<file path="src/rtl/updown_pkg.sv">
// Shared types and constants for the up/down counter.
// Build option UPDOWN_SATURATE_EN (used in updown_next) switches wrap to saturation.
package updown_pkg;

  localparam int DEFAULT_WIDTH = 4;

  typedef enum logic {
    DIR_DOWN = 1'b0,
    DIR_UP   = 1'b1
  } dir_e;

  // All-ones bound for a counter of the given width (widths up to 32 bits).
  function automatic logic [31:0] all_ones(input int unsigned width);
    if (width >= 32) begin
      all_ones = 32'hFFFF_FFFF;
    end else begin
      all_ones = (32'd1 << width) - 32'd1;
    end
  endfunction

endpackage

</file>
<file path="src/rtl/updown_next.sv">
// Combinational next-state for updown_counter: load/step selection and terminal count.
// `ifdef UPDOWN_SATURATE_EN holds at the bounds instead of wrapping.
module updown_next
  import updown_pkg::*;
#(
  parameter int WIDTH = DEFAULT_WIDTH
) (
  input  logic [WIDTH-1:0] count,
  input  logic             up,
  input  logic             load,
  input  logic [WIDTH-1:0] din,
  output logic [WIDTH-1:0] next_count,
  output logic             next_tc
);

  localparam logic [WIDTH-1:0] MAX_COUNT = WIDTH'(all_ones(WIDTH));
  localparam logic [WIDTH-1:0] MIN_COUNT = {WIDTH{1'b0}};
  localparam logic [WIDTH-1:0] ONE       = {{(WIDTH-1){1'b0}}, 1'b1};

  logic at_max_s;
  logic at_min_s;

  assign at_max_s = (count == MAX_COUNT);
  assign at_min_s = (count == MIN_COUNT);

  // Load beats counting; din is only routed through when load is set.
  always_comb begin
    next_count = count;
    next_tc    = 1'b0;
    if (load) begin
      next_count = din;
      next_tc    = 1'b0;
    end else begin
      case (dir_e'(up))
        DIR_UP: begin
          if (at_max_s) begin
`ifdef UPDOWN_SATURATE_EN
            next_count = MAX_COUNT;
`else
            next_count = MIN_COUNT;
`endif
            next_tc = 1'b1;
          end else begin
            next_count = count + ONE;
            next_tc    = 1'b0;
          end
        end
        DIR_DOWN: begin
          if (at_min_s) begin
`ifdef UPDOWN_SATURATE_EN
            next_count = MIN_COUNT;
`else
            next_count = MAX_COUNT;
`endif
            next_tc = 1'b1;
          end else begin
            next_count = count - ONE;
            next_tc    = 1'b0;
          end
        end
        default: begin
          next_count = count;
          next_tc    = 1'b0;
        end
      endcase
    end
  end

endmodule

</file>
<file path="src/rtl/updown_counter.sv">
// Up/down counter with parallel load and registered terminal-count flag.
// Define UPDOWN_SATURATE_EN to saturate at the bounds instead of wrapping.
module updown_counter
  import updown_pkg::*;
#(
  parameter int WIDTH = DEFAULT_WIDTH
) (
  input  logic             clk,
  input  logic             rst_n,
  input  logic             load,
  input  logic             up,
  input  logic [WIDTH-1:0] din,
  output logic [WIDTH-1:0] out,
  output logic             tc
);

  logic [WIDTH-1:0] next_count_s;
  logic             next_tc_s;

  updown_next #(
    .WIDTH(WIDTH)
  ) u_next (
    .count     (out),
    .up        (up),
    .load      (load),
    .din       (din),
    .next_count(next_count_s),
    .next_tc   (next_tc_s)
  );

  // Output registers; synchronous reset overrides load and count.
  always_ff @(posedge clk) begin
    if (!rst_n) begin
      out <= {WIDTH{1'b0}};
      tc  <= 1'b0;
    end else begin
      out <= next_count_s;
      tc  <= next_tc_s;
    end
  end

endmodule

</file>
<file path="config.mk">
export PLATFORM = asap7
export DESIGN_NAME = updown_counter
export DESIGN_NICKNAME = d
export VERILOG_FILES = /design/src/rtl/updown_pkg.sv /design/src/rtl/updown_next.sv /design/src/rtl/updown_counter.sv
export SDC_FILE = /design/constraint.sdc
export NUM_CORES = 1
export LEC_CHECK = 0
export ABC_AREA = 1
export BUFFER_PORTS_ARGS = -buffer_cell BUFx3_ASAP7_75t_R
export CORE_MARGIN = 0.5
export CORE_UTILIZATION = 28
export CORNER = BC
export CTS_CLUSTER_DIAMETER = 8
export DETAILED_ROUTE_END_ITERATION = 7
export GPL_TIMING_DRIVEN = 0
export SYNTH_ARGS = -nofsm -noshare
export SYNTH_HDL_FRONTEND = slang
export SYNTH_SLANG_ARGS = --single-unit
</file>
<file path="constraint.sdc">
# times in ps, capacitances in fF
create_clock -name clk -period 140 [get_ports clk]
set_clock_uncertainty 20 [all_clocks]
set_input_delay 28 -clock clk [delete_from_list [all_inputs] [get_ports clk]]
set_output_delay 28 -clock clk [all_outputs]
set_load 5 [all_outputs]
</file>
==> impl_metrics.ini, run 1 <==
[setup_path]
cp-endpoint = out[0]
rr_worst_depth = 6
r2r_end = out[3]
cp-start-kind = flip-flop
crit_type = flip-flop to primary output
cp.arrival_ps = 106
max_stage_delay_ps = 52
path_cells = INVx1 -> BUFx3
crit_start = out[0]
r2r_start = out[0]
regToRegSetupSlack_ps = -8
crit_fanout = 4
cp-end-kind = primary output
worst_path_max_delay_cell = DFFHQNx2
required_ps = 92

[detailed_routing]
drt-m2-wl_um = 32
drc = 0
wl_um = 88
ant_nets = 0
maxUsedRoutingLayer = M5
m4_length_um = 5
vias = 464
firstDrtPassIters = 2
wl_per_cell_um = 0.8148
wl_m3_um = 43
via_per_inst = 4.296
drtIter0Drc = 1

[power]
sw_frac_of_total_pct = 32.58
peakVddDrop_mv = 3.725
total_power_mw = 0.2010
p_clk_share_pct = 29.4
p_seq_share_pct = 32.3
p_sw_mw = 0.06549
powerDensity_nw_per_um2 = 21990
p_int_mw = 0.1355
combPwrFrac_pct = 38.3
cellLeakagePower_nw = 5.670

[global_route]
grt_pass1_vias = 449
grt_max_degree = 8
grt_pass1_wl_um = 157
grt-ovfl-total = 0
grt_usage_pct = 4.338

[sta]
fmax_mhz = 6510
worst_slack_ps = -13.61
fin_setup_tns_ps = -54.18
maxSlewViolCount = 0
whs_ps = 6.372
period_minus_slack_ps = 153.6
report.final.setup_viol = 7
post-route-period-util_pct = 109.7
slew_headroom_pct = 90.69
worst_pin_slew_ps = 29.80
rsz0062_at_grt = yes
finalHoldViolations = 0

[synth]
synthArstFlopShare_pct = 0
yosys.area.top_type = DFFHQNx1
synthTopCellsByArea = DFFHQNx1 (26%), NAND2x1 (11%), AOI21x1 (10%), OA21x2 (7.2%), NOR2x1 (6.2%)
synth.most_common_cell = NAND2x1
synth_flop_cell = DFFHQNx1
synth.net_count = 56
synth_top_area_share_pct = 25.77
postSynthAreaPerCell_um2 = 0.1179
synth_cell_type_count = 18
ys_seq_area_share_pct = 25.77
netlist_top_cells_count = NAND2x1 (7), INVx1 (6), AOI21x1 (5), DFFHQNx1 (5)
synth_area_um2 = 5.657
yosysWarnings = 1
ys_seq_elements = 5
netlist_instances = 48

[clock_tree]
h-tree-depth = 1
cts_made_buffers = 3
cts.sink_count = 5
cts_tree = done
clk_path_buf_depth = 2
path_clk_slew_ps = 9
insertion_delay_ps = 26
cts-root-buf = BUFx2

[final_layout]
fin_util_pct = 47.79
nets = 85
diodes = 0
syn_to_final_growth_pct = 61.60
drive_above_1_share_pct = 64.47

[floorplanning]
die_h_um = 5.494
fp.dieW_um = 5.494
die-area_um2 = 30.18
ioPinCount = 13
start_util_pct = 29.57
row_count = 16
core-area_um2 = 19.13

[place]
port_buffers = 11
hpwl_um = 72.10
gp_congestion = 0.4764

[hold_path]
min_path_type = input port to flip-flop

[status]
status = complete, but fails checks
violations = setup timing

[flow_run]
maxCapViolCount = 0
==> power groups by stage <==
stage / registers [mW] / logic, mW / clock network, mW
final: 0.0650 / 0.0769 / 0.0591
after global routing: 0.0653 / 0.0798 / 0.0617
after CTS: 0.0650 / 0.0739 / 0.0603
after detailed placement: 0.0675 / 0.0612 / 0
after global placement: 0.0674 / 0.0612 / 0
after floorplan: 0.0671 / 0.0464 / 0
==> metrics by stage <==
stage          area, um^2  setup WS (ps)  instances
5_1_grt             9.142         -16.44        108
3_3_place_gp        7.669         -12.10         91
4_1_cts             8.879         -14.41        105
2_1_floorplan       5.774         -6.064         48
6_report            9.142         -13.61        108
3_5_place_dp        7.669         -12.61         91
==> routing by layer <==
layer | up-vias | track usage [%]
M5 | 0 | 4.468
M6 | 0 | 0
M2 | 231 | 8.672
M3 | 20 | 7.832
M4 | 9 | 0.5961
M1 | 204 | -
M7 | - | 0
==> cells by family (layout without fill, tap and decap cells) <==
group / count (synthesis) / in the layout / synth area share (%)
simple gates: 17 / 17 / 31.70
compound gates: 14 / 14 / 27.32
buf+inv: 11 / 39 / 12.37
flops: 5 / 5 / 25.77
xor+xnor: 1 / 1 / 2.835
==> sequential cells by signal, summed over array words and instances, names as in the netlist <==
name	count
out	4
tc	1
==> worst min-delay path by stage <==
| stage | startpoint | to | slack (ps) | depth (start not counted) |
|---|---|---|---|---|
| floorplan | rst_n | out[3] | 7 | 2 |
| global placement | din[3] | out[3] | 22 | 3 |
| detailed placement | din[3] | out[3] | 23 | 3 |
| CTS | rst_n | out[3] | 6 | 4 |
| global route | rst_n | out[3] | 6 | 4 |
| finish | rst_n | out[3] | 6 | 4 |
==> final cells by class <==
cell class / count / area (um^2)
Fill cell: 106 / 9.987
Timing Repair Buffer: 24 / 2.129
Inverter: 10 / 0.5832
Sequential cell: 5 / 1.502
Buffer: 1 / 0.1458
Clock buffer: 4 / 0.2916
Multi-Input combinational cell: 32 / 3.558
Tap cell: 32 / 0.9331
==> what timing repair did <==
item                                    in CTS  in global routing
setup buffers                                4                  3
pin swaps                                    2                  1
resized for setup                            5                  0
cloned                                       0                  0
endpoints found under the hold margin        3                  0
endpoints found under the setup margin       8                  8
hold buffers                                 6                  0
==> worst max-delay path: cells and delay by family (launching register included) <==
kind	cells	cell delay (ps)
DFF	1	52
buffers and inverters	2	27
==> cell usage in the layout, fill, tap and decap left out, drive strengths merged <==
cell	count
AND2	1
BUF	29
NOR2	6
AOI21	5
OA21	4
OAI21	3
XOR2	1
AO21	1
NAND2	9
NAND3	1
DFFHQN	5
INV	10
OA211	1
Power figures use the tool's default switching activity.
==> inputs of run 2 (changes only) <==
Settings changed: CORE_MARGIN 0.5 to 2.
==> run 2 against run 1 <==
  * The run still ends with setup timing unresolved
  * Core utilization shrank 0.46 points
  * Maximum frequency rose by 0.98%
  * Combinational power shrank 1%
==> impl_metrics.ini, run 2 (same netlist as run 1, synthesis figures left out) <==
[power]
p_sw_mw = 0.06563
total_power_mw = 0.2000
cellLeakagePower_nw = 5.603
p_seq_share_pct = 32.5
p_clk_share_pct = 29.6
combPwrFrac_pct = 38.0
p_int_mw = 0.1344
sw_frac_of_total_pct = 32.81
powerDensity_nw_per_um2 = 22090
peakVddDrop_mv = 3.800

[setup_path]
r2r_start = out[0]
crit_type = flip-flop to primary output
cp-endpoint = out[0]
cp-end-kind = primary output
cp.arrival_ps = 104
cp-start-kind = flip-flop
regToRegSetupSlack_ps = -10
required_ps = 92
rr_worst_depth = 5
crit_start = out[0]
crit_fanout = 4
r2r_end = out[2]

[detailed_routing]
drc = 0
wl_um = 110
firstDrtPassIters = 1
vias = 478
drtIter0Drc = 0
ant_nets = 0
via_per_inst = 4.467
wl_per_cell_um = 1.028

[floorplanning]
start_util_pct = 29.57
core-area_um2 = 19.13
fp.dieW_um = 8.494
ioPinCount = 13
die-area_um2 = 72.15
row_count = 16
die_h_um = 8.494

[sta]
slew_headroom_pct = 89.78
period_minus_slack_ps = 152.1
report.final.setup_viol = 8
rsz0062_at_grt = yes
worst_pin_slew_ps = 32.72
maxSlewViolCount = 0
worst_slack_ps = -12.12
fmax_mhz = 6574
post-route-period-util_pct = 108.7
finalHoldViolations = 0

[final_layout]
syn_to_final_growth_pct = 60.05
regMostFlops = out
n_fill_cell = 107
nets = 84
reg.largest.list = out (4), tc (1)
final_common_cell = BUFx3
diodes = 0
drive_above_1_share_pct = 64.00
layout_common_cells = BUFx3 (15), BUFx2 (10), NAND2x1 (6)
fin_util_pct = 47.33
fin_cells = 107
largest_reg_flops = 4

[global_route]
grt-ovfl-total = 0
grt_pass1_vias = 451
grt_usage_pct = 2.242
grt_max_degree = 8
grt_pass1_wl_um = 194

[place]
gp_congestion = 0.4876
port_buffers = 11
dpl.cell_count = 91
hpwl_um = 91.50

[clock_tree]
cts.sink_count = 5
clk_path_buf_depth = 2
h-tree-depth = 1
cts_tree = done
cts_made_buffers = 3
insertion_delay_ps = 26
path_clk_slew_ps = 9
cts-root-buf = BUFx2

[hold_path]
min_path_type = input port to flip-flop
hold_start = rst_n

[status]
violations = setup timing
status = complete, but fails checks

[flow_run]
maxCapViolCount = 0
-- run 2: cell types whose count changed in the layout (fill, tap and decap cells not counted), sizes merged --
cell | before | now
BUF | 29 | 28
-- run 2: repair_timing --
item,CTS,global route
endpoints found under the hold margin,3,0
pin swaps,2,3
endpoints found under the setup margin,8,8
gates cloned,0,0
hold buffers,6,0
setup buffers,4,2
gates resized for setup,2,3
-- run 2: how the worst min path moves through the flow --
stage	slack, ps	end	cells after the start
3_3_place_gp	22	out[3]	3
5_1_grt	7	out[3]	4
6_report	6	out[3]	4
2_1_floorplan	7	out[3]	2
4_1_cts	6	out[3]	4
3_5_place_dp	23	out[3]	3
-- run 2: stage by stage --
stage               TNS [ps]  cell area [um^2]  hold slack, ps  setup slack, ps
floorplan             -13.66             5.774           6.751           -6.064
global placement      -33.74             7.669           22.24           -12.18
detailed placement    -35.80             7.669           22.83           -13.49
CTS                   -64.65             8.806           6.053           -15.15
global route          -90.72             9.054           6.997           -16.03
finish                -60.49             9.054           6.432           -12.12
-- run 2: per-layer routing --
layer  global-route usage, %  routed length, um
M7                         0                  0
M6                         0                  0
M5                     2.319                  9
M4                    0.9384                 11
M3                     4.078                 47
M2                     3.813                 42
-- run 2: final cells by class --
type,count,area (um^2),area share (%)
plain buffers,1,0.1458,1.610
multi-input cells,32,3.558,39.29
inverters,10,0.5832,6.441
flip-flops and latches,5,1.502,16.59
clock buffers,4,0.2916,3.221
repair buffers,23,2.041,22.54
well taps,32,0.9331,10.31
-- run 2: critical path, cell delays in order (launching register included) --
cell,delay [ps]
DFFHQNx2,53
INVx2,10
BUFx6f,14
-- run 2: power groups by stage --
stage	clock network (mW)	logic (mW)	registers, mW
after floorplan	0	0.0464	0.0671
after global placement	0	0.0615	0.0674
after detailed placement	0	0.0617	0.0675
after CTS	0.0600	0.0732	0.0648
after global routing	0.0624	0.0793	0.0652
final	0.0591	0.0760	0.0649
==> inputs of run 3 (changes only) <==
Settings changed: CORE_AREA set to 2 2 6.1 6.3, CORE_MARGIN 2 to unset, CORE_UTILIZATION 28 to unset, DIE_AREA set to 0 0 8.1 8.3.
==> run 3 against run 2 <==
  * The run still ends with setup timing unresolved
  * Die area down 6.8%
  * Register-to-register slack better by 3 ps
  * Final cell count unchanged
  * Critical endpoint unchanged
  * Largest cell class unchanged
  * Largest power group unchanged
==> impl_metrics.ini, run 3 (same netlist as run 1, synthesis figures left out) <==
[detailed_routing]
drt-m2-wl_um = 38
wl_m3_um = 45
vias = 447
drc = 0
m4_length_um = 9
wl_um = 105
firstDrtPassIters = 2
drtIter0Drc = 8
ant_nets = 0
wl_per_cell_um = 0.9813
via_per_inst = 4.178
maxUsedRoutingLayer = M5

[global_route]
grt_usage_pct = 2.244
grt_pass1_vias = 432
grt-ovfl-total = 0
grt_pass1_wl_um = 185
grt_max_degree = 8

[final_layout]
multiInputGateArea_um2 = 3.558
n_fill_cell = 97
fin_cells = 107
diodes = 0
ff_latch_area_um2 = 1.502
layout_common_cells = BUFx3 (16), BUFx2 (10), NAND2x1 (6)
largest_reg_flops = 4
final_area_um2 = 9.229
nets = 86
regMostFlops = out
reg.largest.list = out (4), tc (1)
final_common_cell = BUFx3
syn_to_final_growth_pct = 63.15
drive_above_1_share_pct = 64.94

[power]
peakVddDrop_mv = 3.726
total_power_mw = 0.2045
powerDensity_nw_per_um2 = 22150
cellLeakagePower_nw = 5.833

[sta]
report.final.setup_viol = 6
period_minus_slack_ps = 154.3
fmax_mhz = 6481
maxSlewViolCount = 0
worst_slack_ps = -14.30
fin_setup_tns_ps = -54.51
rsz0062_at_grt = yes
finalHoldViolations = 0
slew_headroom_pct = 90.52
post-route-period-util_pct = 110.2
worst_pin_slew_ps = 30.32

[clock_tree]
cts-root-buf = BUFx2
clk_path_buf_depth = 2
cts.sink_count = 5
cts_tree = done
h-tree-depth = 1
cts_made_buffers = 3
path_clk_slew_ps = 9
insertion_delay_ps = 26

[setup_path]
required_ps = 92
crit_buf_inv = 2
worst_path_max_delay_cell = DFFHQNx2
crit_fanout = 4
critical_path.top_delay_family = flip-flops
cp-end-kind = primary output
cp.arrival_ps = 106
cp-start-kind = flip-flop
crit_type = flip-flop to primary output
path_cells = INVx1 -> BUFx3
max_stage_delay_ps = 52
crit_start = out[0]
r2r_start = out[0]

[floorplanning]
fp.dieW_um = 8.100
ioPinCount = 13
die_h_um = 8.300
core-area_um2 = 16.18
die-area_um2 = 67.23
start_util_pct = 34.95
row_count = 15

[place]
port_buffers = 11
hpwl_um = 86.30
dpl.cell_count = 89
gp_congestion = 0.4751
dpl_cell_area_um2 = 7.611

[flow_run]
maxCapViolCount = 0

[status]
status = complete, but fails checks
violations = setup timing

[hold_path]
hold_start = rst_n
min_path_type = input port to flip-flop
-- run 3: cell type report --
cell class                 instances  area share, %
multi-input combinational         32          38.55
buffer                             1          1.580
clock buffer                       4          3.160
tap                               30          9.479
sequential                         5          16.27
timing repair buffer              25          24.64
inverter                          10          6.319
-- run 3: path summary, 6_finish.rpt --
| kind | end | cells after the start | slack [ps] |
|---|---|---|---|
| hold / removal | out[3] | 4 | 6 |
| hold reg to reg | out[3] | 4 | 47 |
| setup reg to reg | out[2] | 5 | -8 |
| setup / recovery | out[0] | 2 | -14 |
-- run 3: repair_timing --
item                                   in CTS  in global routing
setup endpoints to repair                   7                  7
endpoints found under the hold margin       3                  0
hold buffers                                6                  0
resized for setup                           5                  1
gates cloned                                0                  0
setup buffers                               5                  3
pin swaps                                   1                  0
-- run 3: through the flow --
| stage | util [%] | worst slack (ps) | hold slack (ps) |
|---|---|---|---|
| 4_1_cts | 55.05 | -14.97 | 5.607 |
| 2_1_floorplan | - | -6.064 | 6.751 |
| 6_report | 57.03 | -14.30 | 6.275 |
| 3_3_place_gp | 47.03 | -11.94 | 22.34 |
| 3_5_place_dp | 47.03 | -11.19 | 22.55 |
| 5_1_grt | 57.03 | -17.70 | 5.618 |
-- run 3: tightest hold or removal path: stages --
cell     delay, ps
BUFx3           13
OAI21x1          5
BUFx2           12
AOI21x1          5
-- run 3: routing by layer --
metal	global-route usage (%)	up-vias
M7	0	-
M6	0	0
M5	2.614	0
M4	1.020	9
M3	3.946	15
M2	3.677	217
M1	-	206
-- run 3: report_power, final --
group / internal, mW / total [mW] / switching [mW] / leakage (nW)
logic: 0.0408 / 0.0794 / 0.0386 / 4.74
registers: 0.0594 / 0.0651 / 0.00575 / 0.915
clock network: 0.0374 / 0.0599 / 0.0225 / 0.174
